[src/rtl/cmd_pkg.sv]
// cmd_pkg: command id width and command id constants shared by the command
// parser, the command queue and the command-consuming units.
package cmd_pkg;

  localparam int CMD_BITS = 8;

  typedef logic [CMD_BITS-1:0] cmd_id_t;

  localparam cmd_id_t CMD_CONFIG_PWM   = cmd_id_t'(2);
  localparam cmd_id_t CMD_SET_PWM      = cmd_id_t'(3);
  localparam cmd_id_t CMD_SCHEDULE_PWM = cmd_id_t'(4);

endpackage

[src/rtl/cmd_queue_hdr_fifo.sv]
// cmd_queue_hdr_fifo: synchronous FIFO of command headers {cmd, nargs, base}.
// The head entry is read combinationally so the queue presents the head
// command in the cycle after its header is pushed.
module cmd_queue_hdr_fifo
  import cmd_pkg::*;
#(
  parameter int DEPTH  = 16,
  parameter int NARG_W = 4,
  parameter int PTR_W  = 7
) (
  input  logic              clk,
  input  logic              rst_n,
  input  logic              push_i,
  input  cmd_id_t           push_cmd_i,
  input  logic [NARG_W-1:0] push_nargs_i,
  input  logic [PTR_W-1:0]  push_base_i,
  input  logic              pop_i,
  output logic              full_o,
  output logic              valid_o,
  output cmd_id_t           head_cmd_o,
  output logic [NARG_W-1:0] head_nargs_o,
  output logic [PTR_W-1:0]  head_base_o
);

  localparam int AW = $clog2(DEPTH);

  typedef logic [AW:0] hptr_t;

  typedef struct packed {
    cmd_id_t           cmd;
    logic [NARG_W-1:0] nargs;
    logic [PTR_W-1:0]  base;
  } hdr_t;

  hdr_t  mem_q [DEPTH];
  hptr_t wr_ptr_q, wr_ptr_d;
  hptr_t rd_ptr_q, rd_ptr_d;
  hdr_t  head;

  // One extra pointer bit separates full from empty.
  assign valid_o = (wr_ptr_q != rd_ptr_q);
  assign full_o  = ((wr_ptr_q - rd_ptr_q) == hptr_t'(DEPTH));

  assign head         = mem_q[rd_ptr_q[AW-1:0]];
  assign head_cmd_o   = head.cmd;
  assign head_nargs_o = head.nargs;
  assign head_base_o  = head.base;

  // Next-state pointers for push and pop.
  always_comb begin
    // NOTE: every output of a combinational block gets a default first, so no path leaves it unassigned and no latch is inferred.
    wr_ptr_d = wr_ptr_q;
    rd_ptr_d = rd_ptr_q;
    if (push_i && !full_o) wr_ptr_d = wr_ptr_q + hptr_t'(1);
    if (pop_i && valid_o)  rd_ptr_d = rd_ptr_q + hptr_t'(1);
  end

  // Pointer registers.
  always_ff @(posedge clk or negedge rst_n) begin
    // NOTE: sequential state uses non-blocking assignments so every register samples pre-edge values regardless of block order.
    if (!rst_n) begin
      wr_ptr_q <= '0;
      rd_ptr_q <= '0;
    end else begin
      wr_ptr_q <= wr_ptr_d;
      rd_ptr_q <= rd_ptr_d;
    end
  end

  // Header storage write.
  // NOTE: the storage array has no reset; pointer reset alone makes its contents invisible, and an unreset array maps onto RAM.
  always_ff @(posedge clk) begin
    if (push_i && !full_o) begin
      mem_q[wr_ptr_q[AW-1:0]] <= '{cmd: push_cmd_i, nargs: push_nargs_i, base: push_base_i};
    end
  end

endmodule

[src/rtl/cmd_queue.sv]
// cmd_queue: buffers decoded host commands (id + argument words) between the
// command parser and the command-consuming units. A command becomes visible
// only once its last argument is stored; argument read is a combinational
// look-ahead so a consumer can take one argument per cycle.
// Optional build macro: CMD_QUEUE_CHECK_EN enables the sticky err output.
module cmd_queue
  import cmd_pkg::*;
#(
  parameter int DEPTH     = 64,
  parameter int HDR_DEPTH = 16,
  parameter int MAX_ARGS  = 8
) (
  input  logic                clk,
  input  logic                rst_n,
  input  logic [31:0]         wr_data,
  input  logic [CMD_BITS-1:0] wr_cmd,
  input  logic                wr_valid,
  input  logic                wr_last,
  output logic                wr_ready,
  output logic [CMD_BITS-1:0] cmd,
  output logic                cmd_ready,
  output logic [31:0]         arg_data,
  input  logic                arg_advance,
  input  logic                cmd_done,
  output logic                err
);

  localparam int AW = $clog2(DEPTH);
  localparam int NW = $clog2(MAX_ARGS + 1);

  typedef logic [AW:0]   ptr_t;
  typedef logic [NW-1:0] narg_t;

  localparam narg_t MAX_N = narg_t'(MAX_ARGS);

  logic [31:0] mem_q [DEPTH];

  // Write side state: storage pointer and the command currently being written.
  ptr_t    wr_ptr_q, wr_ptr_d;
  ptr_t    base_q, base_d;
  narg_t   cnt_q, cnt_d;
  cmd_id_t id_q, id_d;
  logic    open_q, open_d;

  // Read side state.
  ptr_t  rd_ptr_q, rd_ptr_d;
  narg_t idx_q, idx_d;

  logic    word_full, hdr_full, wr_fire, store, hdr_push, hdr_pop;
  narg_t   cnt_cur, push_nargs, nargs_eff;
  cmd_id_t push_cmd;
  ptr_t    push_base;

  logic    head_valid;
  cmd_id_t head_cmd;
  narg_t   head_nargs;
  ptr_t    head_base;

  logic [NW:0]   look;
  logic [AW-1:0] look_addr;

  // Occupancy includes uncommitted words so a long open command stalls the writer.
  assign word_full = ((wr_ptr_q - rd_ptr_q) == ptr_t'(DEPTH));
  assign wr_ready  = rst_n && !word_full && (open_q || !hdr_full);
  assign wr_fire   = wr_valid && wr_ready;
  assign hdr_push  = wr_fire && wr_last;
  assign hdr_pop   = cmd_done && head_valid;

  // Write-side next state: store up to MAX_ARGS words, drop the rest, commit on wr_last.
  always_comb begin
    cnt_cur    = open_q ? cnt_q : '0;
    store      = (cnt_cur < MAX_N);
    push_cmd   = open_q ? id_q : wr_cmd;
    push_base  = open_q ? base_q : wr_ptr_q;
    push_nargs = cnt_cur + narg_t'(store);
    wr_ptr_d   = wr_ptr_q;
    cnt_d      = cnt_q;
    id_d       = id_q;
    base_d     = base_q;
    open_d     = open_q;
    if (wr_fire) begin
      if (store) wr_ptr_d = wr_ptr_q + ptr_t'(1);
      cnt_d  = push_nargs;
      id_d   = push_cmd;
      base_d = push_base;
      open_d = !wr_last;
    end
  end

  // Write-side registers.
  always_ff @(posedge clk or negedge rst_n) begin
    if (!rst_n) begin
      wr_ptr_q <= '0;
      base_q   <= '0;
      cnt_q    <= '0;
      id_q     <= '0;
      open_q   <= 1'b0;
    end else begin
      wr_ptr_q <= wr_ptr_d;
      base_q   <= base_d;
      cnt_q    <= cnt_d;
      id_q     <= id_d;
      open_q   <= open_d;
    end
  end

  // Argument storage write (LUT RAM, combinational read below).
  always_ff @(posedge clk) begin
    if (wr_fire && store) mem_q[wr_ptr_q[AW-1:0]] <= wr_data;
  end

  // The header push on wr_last is what publishes the command to the read side.
  cmd_queue_hdr_fifo #(
    .DEPTH  (HDR_DEPTH),
    .NARG_W (NW),
    .PTR_W  (AW + 1)
  ) u_hdr_fifo (
    .clk          (clk),
    .rst_n        (rst_n),
    .push_i       (hdr_push),
    .push_cmd_i   (push_cmd),
    .push_nargs_i (push_nargs),
    .push_base_i  (push_base),
    .pop_i        (hdr_pop),
    .full_o       (hdr_full),
    .valid_o      (head_valid),
    .head_cmd_o   (head_cmd),
    .head_nargs_o (head_nargs),
    .head_base_o  (head_base)
  );

  // Read-side next state: cmd_done frees the whole head command and wins over advance.
  always_comb begin
    nargs_eff = head_valid ? head_nargs : '0;
    rd_ptr_d  = rd_ptr_q;
    idx_d     = idx_q;
    if (hdr_pop) begin
      rd_ptr_d = head_base + ptr_t'(head_nargs);
      idx_d    = '0;
    end else if (arg_advance && (idx_q < nargs_eff)) begin
      rd_ptr_d = rd_ptr_q + ptr_t'(1);
      idx_d    = idx_q + narg_t'(1);
    end
  end

  // Read-side registers.
  always_ff @(posedge clk or negedge rst_n) begin
    if (!rst_n) begin
      rd_ptr_q <= '0;
      idx_q    <= '0;
    end else begin
      rd_ptr_q <= rd_ptr_d;
      idx_q    <= idx_d;
    end
  end

  // Look-ahead: with arg_advance high the consumer already sees the next argument.
  assign look      = {1'b0, idx_q} + {{NW{1'b0}}, arg_advance};
  assign look_addr = rd_ptr_q[AW-1:0] + AW'(arg_advance);
  assign arg_data  = (look < {1'b0, nargs_eff}) ? mem_q[look_addr] : '0;
  assign cmd       = head_valid ? head_cmd : '0;
  assign cmd_ready = head_valid && !cmd_done;

`ifdef CMD_QUEUE_CHECK_EN
  logic err_q, err_d;

  // Sticky error: over-advance, cmd_done without a head, or a truncated write.
  always_comb begin
    err_d = err_q;
    if ((arg_advance && (idx_q >= nargs_eff)) ||
        (cmd_done && !head_valid) ||
        (wr_fire && !store)) begin
      err_d = 1'b1;
    end
  end

  // Error register, cleared only by reset.
  always_ff @(posedge clk or negedge rst_n) begin
    if (!rst_n) err_q <= 1'b0;
    else        err_q <= err_d;
  end

  assign err = err_q;
`else
  assign err = 1'b0;
`endif

endmodule

[config.mk]
export PLATFORM = asap7
export DESIGN_NAME = cmd_queue
export DESIGN_NICKNAME = d
export VERILOG_FILES = /design/src/rtl/cmd_pkg.sv /design/src/rtl/cmd_queue_hdr_fifo.sv /design/src/rtl/cmd_queue.sv
export SDC_FILE = /design/constraint.sdc
export NUM_CORES = 2
export LEC_CHECK = 0
export BUFFER_PORTS_ARGS = -buffer_cell BUFx2_ASAP7_75t_R
export CORE_MARGIN = 0.75
export CORE_UTILIZATION = 45
export CORNER = WC
export CTS_CLUSTER_SIZE = 14
export DETAILED_ROUTE_END_ITERATION = 16
export PLACE_DENSITY = 0.67
export SLEW_MARGIN = 10
export SYNTH_ARGS = -nofsm -noshare
export SYNTH_HDL_FRONTEND = slang
export SYNTH_SLANG_ARGS = --single-unit
[constraint.sdc]
# times in ps, capacitances in fF
create_clock -name clk -period 1010 [get_ports clk]
set_input_delay 101 -clock clk [delete_from_list [all_inputs] [get_ports clk]]
set_output_delay 101 -clock clk [all_outputs]
set_load 10 [all_outputs]
[asap7_excerpts/config.mk]
# Some lines of asap7/config.mk
# The design's config.mk overrides what is set with ?=.
export DONT_USE_CELLS          = *x1p*_ASAP7* *xp*_ASAP7*
export DONT_USE_CELLS          += SDF* ICG*
export IO_PLACER_H             ?= M4
export IO_PLACER_V             ?= M5
export PLACE_DENSITY ?= 0.60
export MIN_ROUTING_LAYER       ?= M2
export MIN_CLK_ROUTING_LAYER   ?= M4
export MAX_ROUTING_LAYER       ?= M7
[asap7_excerpts/tech.lef]
# Some lines of asap7/lef/asap7_tech_1x_201209.lef
LAYER M2
  TYPE ROUTING ;
  DIRECTION HORIZONTAL ;
  WIDTH 0.018 ;
  PITCH 0.045 0.036 ;
END M2
LAYER M3
  TYPE ROUTING ;
  DIRECTION VERTICAL ;
  PITCH 0.036 ;
  WIDTH 0.018 ;
END M3
LAYER M4
  TYPE ROUTING ;
  DIRECTION HORIZONTAL ;
  PITCH 0.048 ;
  WIDTH 0.024 ;
END M4
LAYER M5
  TYPE ROUTING ;
  DIRECTION VERTICAL ;
  PITCH 0.048 ;
  WIDTH 0.024 ;
END M5
LAYER M6
  TYPE ROUTING ;
  DIRECTION HORIZONTAL ;
  PITCH 0.064 ;
  WIDTH 0.032 ;
END M6
LAYER M7
  TYPE ROUTING ;
  DIRECTION VERTICAL ;
  PITCH 0.064 ;
  WIDTH 0.032 ;
  TYPE ROUTING ;
  DIRECTION VERTICAL ;
END M7
# Some lines of asap7/lef/asap7sc7p5t_28_R_1x_220121a.lef
SITE asap7sc7p5t
  CLASS CORE ;
  SIZE 0.054 BY 0.270 ;
END asap7sc7p5t
[asap7_excerpts/setRC.tcl]
# Some lines of asap7/setRC.tcl
# kohm/um and fF/um, for estimates until the routed wires are extracted.
set_layer_rc -layer M2 -resistance 4.62311E-02 -capacitance 1.84542E-01
set_layer_rc -layer M3 -resistance 3.63251E-02 -capacitance 1.53955E-01
set_layer_rc -layer M4 -resistance 2.03083E-02 -capacitance 1.89434E-01
set_layer_rc -layer M5 -resistance 1.93005E-02 -capacitance 1.71593E-01
set_layer_rc -layer M6 -resistance 1.18619E-02 -capacitance 1.76146E-01
set_layer_rc -layer M7 -resistance 1.25311E-02 -capacitance 1.47030E-01
set_wire_rc -signal -resistance 3.23151E-02 -capacitance 1.73323E-01
set_wire_rc -clock -resistance 5.13971E-02 -capacitance 1.44549E-01
[asap7_excerpts/cells.lib]
/* Excerpt of the cell library that the flow read, with its values unchanged. It holds, for a
   selection of cell families, the type with the most instances after synthesis. It also covers part
   of the worst setup path after layout. Delay tables are given for some arcs of that path. Of an
   arc's conditions, only those that set its delay on the path are kept. Further tables are
   examples, with their first few index points only. Units and nominal conditions, the same in each
   file, are given once. Other cells, attributes and tables are omitted. */
/* asap7/lib/NLDM/asap7sc7p5t_AO_RVT_SS_nldm_211120.lib.gz */
library (asap7sc7p5t_AO_RVT_SS_nldm_211120) {
  delay_model : table_lookup;
  capacitive_load_unit (1,ff);
  leakage_power_unit : "1pW";
  time_unit : "1ps";
  voltage_unit : "1V";
  nom_temperature : 100;
  nom_voltage : 0.63;
  operating_conditions (PVT_0P63V_100C) {
    process : 1;
    temperature : 100;
    voltage : 0.63;
  }
  cell (AO21x1_ASAP7_75t_R) {
    area : 0.08748;
    leakage_power () {
      value : 1595.57;
    }
    pin (Y) {
      direction : output;
      function : "(A1 * A2) + (B)";
    }
    pin (A1) {
      direction : input;
      capacitance : 0.514506;
    }
    pin (A2) {
      direction : input;
      capacitance : 0.528252;
    }
    pin (B) {
      direction : input;
      capacitance : 0.529141;
    }
  }
}
/* asap7/lib/NLDM/asap7sc7p5t_INVBUF_RVT_SS_nldm_220122.lib.gz */
library (asap7sc7p5t_INVBUF_RVT_SS_nldm_211120) {
  cell (BUFx2_ASAP7_75t_R) {
    area : 0.0729;
    leakage_power () {
      value : 1885.9;
    }
    pin (Y) {
      direction : output;
      function : "A";
    }
    pin (A) {
      direction : input;
      capacitance : 0.5065;
    }
  }
}
/* asap7/lib/NLDM/asap7sc7p5t_OA_RVT_SS_nldm_211120.lib.gz */
library (asap7sc7p5t_OA_RVT_SS_nldm_211120) {
  lu_table_template (delay_template_7x7_x1) {
    variable_1 : input_net_transition;
    variable_2 : total_output_net_capacitance;
  }
  cell (OA211x2_ASAP7_75t_R) {
    area : 0.11664;
    pin (Y) {
      direction : output;
      function : "(A1 * B * C) + (A2 * B * C)";
      timing () {
        related_pin : "C";
        timing_sense : positive_unate;
        timing_type : combinational;
        when : "(A1 * A2 * B)";
        cell_fall (delay_template_7x7_x1) {
          index_1 ("5, 10, 20, 40, 80, 160, 320");
          index_2 ("1.44, 2.88, 5.76, 11.52, 23.04, 46.08, 92.16");
          values ( \
            "55.3076, 61.622, 71.4805, 87.7391, 116.997, 173.55, 285.534", \
            "56.8892, 63.1709, 73.0247, 89.2667, 118.586, 175.052, 287.016", \
            "60.2558, 66.5479, 76.3532, 92.6877, 122.004, 178.452, 290.452", \
            "67.6786, 73.9354, 83.786, 100.105, 129.462, 185.945, 297.911", \
            "82.7357, 88.9136, 98.7675, 115.105, 144.441, 200.895, 312.886", \
            "109.168, 115.834, 126.065, 142.508, 171.878, 228.248, 340.224", \
            "146.833, 154.321, 165.662, 183.218, 213.314, 269.73, 381.673" \
          );
        }
      }
    }
    pin (A1) {
      direction : input;
      capacitance : 0.452518;
    }
    pin (A2) {
      direction : input;
      capacitance : 0.481403;
    }
    pin (B) {
      direction : input;
      capacitance : 0.364942;
    }
    pin (C) {
      direction : input;
      capacitance : 0.375156;
    }
  }
}
/* asap7/lib/NLDM/asap7sc7p5t_SEQ_RVT_SS_nldm_220123.lib */
library (asap7sc7p5t_SEQ_RVT_SS_nldm_220123) {
  power_lut_template (passive_power_template_7x1) {
    variable_1 : input_transition_time;
  }
  cell (DFFHQNx1_ASAP7_75t_R) {
    area : 0.2916;
    leakage_power () {
      value : 3148.24;
    }
    pin (QN) {
      direction : output;
      function : "IQN";
    }
    pin (CLK) {
      direction : input;
      capacitance : 0.446638;
      internal_power () {
        when : "(!D * !QN)";
        fall_power (passive_power_template_7x1) {
          index_1 ("5, 10, 20");
          values ( \
            "0.451302, 0.449199, 0.445102" \
          );
        }
      }
    }
    pin (D) {
      direction : input;
      capacitance : 0.524726;
    }
    ff (IQN,IQNN) {
      clocked_on : "CLK";
      next_state : "!D";
    }
  }
}
/* asap7/lib/NLDM/asap7sc7p5t_SIMPLE_RVT_SS_nldm_211120.lib.gz */
library (asap7sc7p5t_SIMPLE_RVT_SS_nldm_211120) {
  lu_table_template (delay_template_7x7_x1) {
    variable_1 : input_net_transition;
    variable_2 : total_output_net_capacitance;
  }
  cell (AND2x2_ASAP7_75t_R) {
    area : 0.08748;
    leakage_power () {
      value : 2258.46;
    }
    pin (Y) {
      direction : output;
      function : "(A * B)";
    }
    pin (A) {
      direction : input;
      capacitance : 0.447496;
    }
    pin (B) {
      direction : input;
      capacitance : 0.490388;
    }
  }
  cell (NOR2x1_ASAP7_75t_R) {
    area : 0.08748;
    leakage_power () {
      value : 1352.53;
    }
    pin (Y) {
      direction : output;
      function : "(!A * !B)";
    }
    pin (A) {
      direction : input;
      capacitance : 0.940205;
    }
    pin (B) {
      direction : input;
      capacitance : 0.955654;
    }
  }
  cell (NOR2x2_ASAP7_75t_R) {
    area : 0.1458;
    pin (Y) {
      direction : output;
      function : "(!A * !B)";
      timing () {
        related_pin : "B";
        timing_sense : negative_unate;
        timing_type : combinational;
        cell_rise (delay_template_7x7_x1) {
          index_1 ("5, 10, 20, 40, 80, 160, 320");
          index_2 ("1.44, 2.88, 5.76, 11.52, 23.04, 46.08, 92.16");
          values ( \
            "12.3459, 17.1051, 26.3921, 44.7847, 81.5403, 154.86, 301.297", \
            "13.7736, 18.5848, 27.926, 46.3576, 82.9721, 156.307, 302.844", \
            "16.6781, 21.4803, 30.8185, 49.2726, 85.8668, 159.17, 305.61", \
            "20.7427, 27.0768, 37.1449, 55.6709, 92.3044, 165.312, 311.849", \
            "25.6614, 34.1829, 47.7069, 68.4338, 105.231, 178.364, 324.004", \
            "31.064, 42.6619, 60.8391, 88.4123, 131.155, 204.422, 350.074", \
            "36.9558, 51.8464, 76.2493, 112.993, 170.197, 256.391, 402.976" \
          );
        }
      }
    }
    pin (A) {
      direction : input;
      capacitance : 1.81013;
    }
    pin (B) {
      direction : input;
      capacitance : 1.92722;
    }
  }
}
# The excerpt's cells in the synthesized netlist
[synth_cells_by_type]
columns = ["lib_cell", "count", "total_area_um2"]
rows = [
  ["AO21x1", 2581, 225.786],
  ["DFFHQNx1", 2352, 685.843],
  ["NOR2x1", 1870, 163.588],
  ["BUFx2", 1047, 76.326],
  ["AND2x2", 1033, 90.367],
  ["OA211x2", 610, 71.150],
  ["types not in the excerpt (43)", 3024, 327.686],
  ["total", 12517, 1640.746],
]

# Worst setup path after layout, arc by arc
# Loads are pin plus wire capacitance. Wire resistance can move a delay away from a plain table lookup.
[layout_path_start]
kind = "reg2out"
launch_clk_at_ps = 167.8
[layout_arcs]
columns = ["lib_cell", "pins", "edges", "input_wire_delay_ps", "input_slew_ps", "fanout", "output_load_fF", "arc_delay_ps"]
rows = [
  ["DFFASRHQNx1", "CLK -> QN", "rise -> fall", 0.0, 18.4, 2, 1.67, 96.8],
  ["BUFx3", "A -> Y", "fall -> fall", 0.2, 47.5, 1, 2.23, 40.8],
  ["NOR2x2", "B -> Y", "fall -> rise", 0.2, 16.2, 4, 4.73, 26.2],
  ["AND2x6", "A -> Y", "rise -> rise", 0.4, 41.6, 12, 12.71, 52.4],
  ["XNOR2x2", "B -> Y", "rise -> fall", 0.8, 43.4, 6, 11.81, 91.4],
  ["BUFx6f", "A -> Y", "fall -> fall", 3.7, 74.0, 1, 3.47, 44.8],
  ["BUFx12f", "A -> Y", "fall -> fall", 0.8, 16.3, 49, 43.19, 33.1],
  ["OA211x2", "C -> Y", "fall -> fall", 33.5, 112.7, 1, 0.58, 89.7],
  ["OR3x1", "B -> Y", "fall -> fall", 0.0, 22.1, 1, 0.65, 45.5],
  ["AO21x1", "A2 -> Y", "fall -> fall", 0.0, 18.2, 1, 3.79, 48.4],
  ["NAND2x1", "A -> Y", "fall -> rise", 1.8, 47.7, 1, 0.62, 28.0],
  ["OA211x2", "A2 -> Y", "rise -> rise", 0.0, 27.9, 1, 3.28, 51.6],
  ["BUFx6f", "A -> Y", "rise -> rise", 1.3, 37.2, 1, 10.35, 40.2],
]
[layout_capture]
arrival_ps = 900.8
t_required_ps = 909.0
setup_slack_ps = 8.2

==> parameters.txt <==
Parameter                              Value

Clock network
  Inserted Clock Buffers    193
  Number of sinks on the clock net    2400
  Clock transition at the registers of the reported paths    18 ps
  Number of buffers between clock root and the deepest sink    4
  Insertion delay of the later-clocked pin in the worst-skew pair    170 ps
  Deepest level of the CTS H-tree    4
  Master cell of the clock root buffer    BUFx16f_ASAP7_75t_R
  CTS tree    done

STA
  Unrepaired setup endpoints after global routing    true
  Number of setup violations in the final report    0
  Highest Clock Rate    0.9982 GHz
  Setup total negative slack    0 ps
  Worst hold slack across all endpoints    12.63 ps
  Max-slew violation total from the final report    0
  Final critical path time including I/O delays and setup    1002 ps
  Worst-Margin Slew    276.3 ps
  Maximum clock skew at final layout    15.04 ps
  Final Hold Viols    0
  Share of the cycle needed by the critical path after routing    0.9919
  Normalized max-slew margin    0.1366

Cells and area
  Top library cells by usage in the layout, fill and taps aside    AO21x1_ASAP7_75t_R, DFFHQNx1_ASAP7_75t_R, NOR2x1_ASAP7_75t_R, AND2x2_ASAP7_75t_R, NAND2x1_ASAP7_75t_R
  Post-route insts no fill    12797
  Number of antenna cells inserted    0
  Number of nets at the end of the flow    12155
  Area growth syn-to-layout    4.625%
  Fraction of final layout cells sized beyond drive strength 1    0.2749
  Most frequent standard cell in the layout excluding fill and tap cells    AO21x1_ASAP7_75t_R
  Final design instance area without fill    1717 µm²
  Final cell utilization of the core    0.4723

Drt
  Antenna Nets Post-Route    0
  Remaining routing DRC violations    0
  Total length of routed wires    41490 µm
  Average vias per placed instance    8.931
  Routed wire per std cell    3.242 µm
  Detailed-routing wirelength on M2    15710 µm
  Number of DRC violations after detailed-routing iteration 0    3445
  Number of search-and-repair iterations in the first detailed-routing pass    5
  Routed wire length on M4    4833 µm
  Number of vias after detailed routing    114291
  Sum of M3 wire segment lengths after detailed routing    20000 µm

Floorplan
  Vertical die dimension    61.88 µm
  Standard cell core area    3635 µm²
  Width of the chip    61.88 µm
  Top-level port count    89
  Area of the die    3829 µm²
  Site Rows    223
  Initial standard-cell utilization of the core    0.4514

Worst setup path
  Data arrival time of the critical path    901 ps
  Critical path capture point type    primary output
  Worst setup path start    rd_ptr_q[1]
  Worst path top cell family by delay    compound AO/OA/AOI/OAI gates
  Launching point of the worst reg2reg path    u_hdr_fifo.rd_ptr_q[3]
  Class of the most critical setup path    reg2out
  Cell with the largest stage delay on the worst path    DFFASRHQNx1_ASAP7_75t_R
  CP Max Fanout    49
  Slowest stage delay, CP    97 ps
  Critical path required time    909 ps
  Cell-by-cell listing of the critical path    BUFx3 > NOR2x2 > AND2x6 > XNOR2x2 > BUFx6f > BUFx12f > OA211x2 > OR3x1 > AO21x1 > NAND2x1 > OA211x2 > BUFx6f
  Worst Setup Start Kind    register
  Crit path buf inv count    4

Synth
  Top_reg_cell synth    DFFHQNx1_ASAP7_75t_R
  Synthesis-stage register bit count    2400
  Async S/R FF share, synth    0.02000
  Sequential area share after synthesis    0.4291
  Mean area per synthesized cell    0.1311 µm²
  Synth area leaders    DFFHQNx1_ASAP7_75t_R, AO21x1_ASAP7_75t_R, NOR2x1_ASAP7_75t_R, AND2x2_ASAP7_75t_R, BUFx2_ASAP7_75t_R
  Cell area after technology mapping    1641 µm²
  Count of unique library cells instantiated by Yosys    49
  Leading area contributor after synthesis    DFFHQNx1_ASAP7_75t_R
  Fraction of synthesized cell area taken by the top area cell type    0.4180
  Number of standard cells after synthesis    12517
  Number of warnings reported in the yosys synthesis log    1

Placed design
  Number of port buffers    87
  Post-detailed-placement half-perimeter wirelength    25630 µm
  Post-Place Cell Area    1611 µm²
  Final weighted congestion in routability-driven placement    0.5749
  Count of placed standard cells including taps    12487

Global route
  GRT Residual Overflow    0
  Via count of the first global-routing pass    100396
  Largest net degree at the start of global routing    141
  Wire length of the first global-routing pass    60100 µm
  Global-route total usage across every layer    0.1244

Pwr
  Cell area power density    7257 nW/µm²
  Max rail drop VDD    2747 µV
  P_leak    22020 nW

Status
  Outcome    finished, final reports clean

Job
  Max-cap violations    0

Hold path
  Path class of the lowest-slack min-delay path    in2reg
  Startpoint of the most critical hold path    wr_data[30]
## per-layer routing
layer | global-route usage | share of wire
M5 | 0.01998 | 0.023
M4 | 0.02423 | 0.12
M2 | 0.3049 | 0.38
M7 | 0 | 0
M6 | 0 | 0.000072
M3 | 0.2555 | 0.48
## path summary, 6_finish.rpt
kind / end / slack [ps] / cells after the start
worst min-delay path: mem_q[42][30] / 13 / 3
min in group asynchronous: base_q[2] / 25 / 4
worst max-delay path: arg_data[16] / 8 / 12
max in group asynchronous: u_hdr_fifo.wr_ptr_q[4] / 851 / 6
worst max register to register: mem_q[16][29] / 82 / 11
worst min register to register: mem_q[56][23] / 78 / 1
## worst min-delay path: stages
cell	delay [ps]
BUFx2_ASAP7_75t_R	23
BUFx2_ASAP7_75t_R	37
AO21x1_ASAP7_75t_R	36
## state kept, by name, summed over array words and instances (netlist names), 4 cells and up
| signal | count |
|---|---|
| u_hdr_fifo.wr_ptr_q | 5 |
| cnt_q | 4 |
| rd_ptr_q | 7 |
| idx_q | 4 |
| wr_ptr_q | 7 |
| mem_q | 2048 |
| base_q | 7 |
| u_hdr_fifo.rd_ptr_q | 5 |
| u_hdr_fifo.mem_q | 304 |
| id_q | 8 |
## per-stage QoR
step                worst slack, ps  power (W)
global route                 -22.74    0.01280
finish                        8.191    0.01246
floorplan                     251.0   0.009150
CTS                          -20.35    0.01233
global placement              99.29   0.009884
detailed placement            95.37   0.009926
## synth_stat cells, types with 7 or more instances
cell	number
OA21x2_ASAP7_75t_R	630
BUFx6f_ASAP7_75t_R	95
BUFx3_ASAP7_75t_R	197
AO22x1_ASAP7_75t_R	11
AND2x2_ASAP7_75t_R	1033
INVx1_ASAP7_75t_R	146
OR4x1_ASAP7_75t_R	16
AO221x1_ASAP7_75t_R	472
OA211x2_ASAP7_75t_R	610
OAI21x1_ASAP7_75t_R	49
AND3x1_ASAP7_75t_R	178
BUFx2_ASAP7_75t_R	1047
NAND2x1_ASAP7_75t_R	692
NOR2x1_ASAP7_75t_R	1870
OR2x2_ASAP7_75t_R	15
OR3x1_ASAP7_75t_R	277
AOI21x1_ASAP7_75t_R	23
NOR3x1_ASAP7_75t_R	10
DFFHQNx1_ASAP7_75t_R	2352
BUFx4f_ASAP7_75t_R	36
DFFASRHQNx1_ASAP7_75t_R	48
AO21x1_ASAP7_75t_R	2581
XNOR2x2_ASAP7_75t_R	32
AO31x2_ASAP7_75t_R	8
OA31x2_ASAP7_75t_R	7
XOR2x2_ASAP7_75t_R	13
## report_power, final
| group | switching, W | total [W] | internal [W] |
|---|---|---|---|
| combinational | 0.00266 | 0.00564 | 0.00297 |
| clock | 0.000808 | 0.00231 | 0.00150 |
| sequential | 0.000599 | 0.00451 | 0.00390 |
## repair_timing
action                                 4_1_cts  5_1_grt
setup endpoints to repair                   37       32
endpoints found under the hold margin      113        2
gates cloned                                10        3
gates resized for setup                    197      117
setup buffers                               45       11
hold buffers                                23        1
pin swaps                                   19       38
## final cells by class
cell class	instances	area [µm²]
fill	16607	1918
inverter	149	6.707
timing repair buffer	723	78.53
tap	671	19.57
clock inverter	7	1.210
tie	49	2.143
clock buffer	206	84.52
multi-input combinational	8592	819.9
sequential	2400	704.0
## cells by family after synthesis
| family | share of synthesized area |
|---|---|
| adder cells (fa/ha/maj) | 0.0003643 |
| buffers and inverters | 0.07205 |
| flip-flops | 0.4291 |
| AND/OR/NAND/NOR | 0.2205 |
| other | 0.00005332 |
| XOR/XNOR | 0.004505 |
| AO/OA/AOI/OAI | 0.2734 |
No activity file was read; power rests on OpenSTA's default activity.
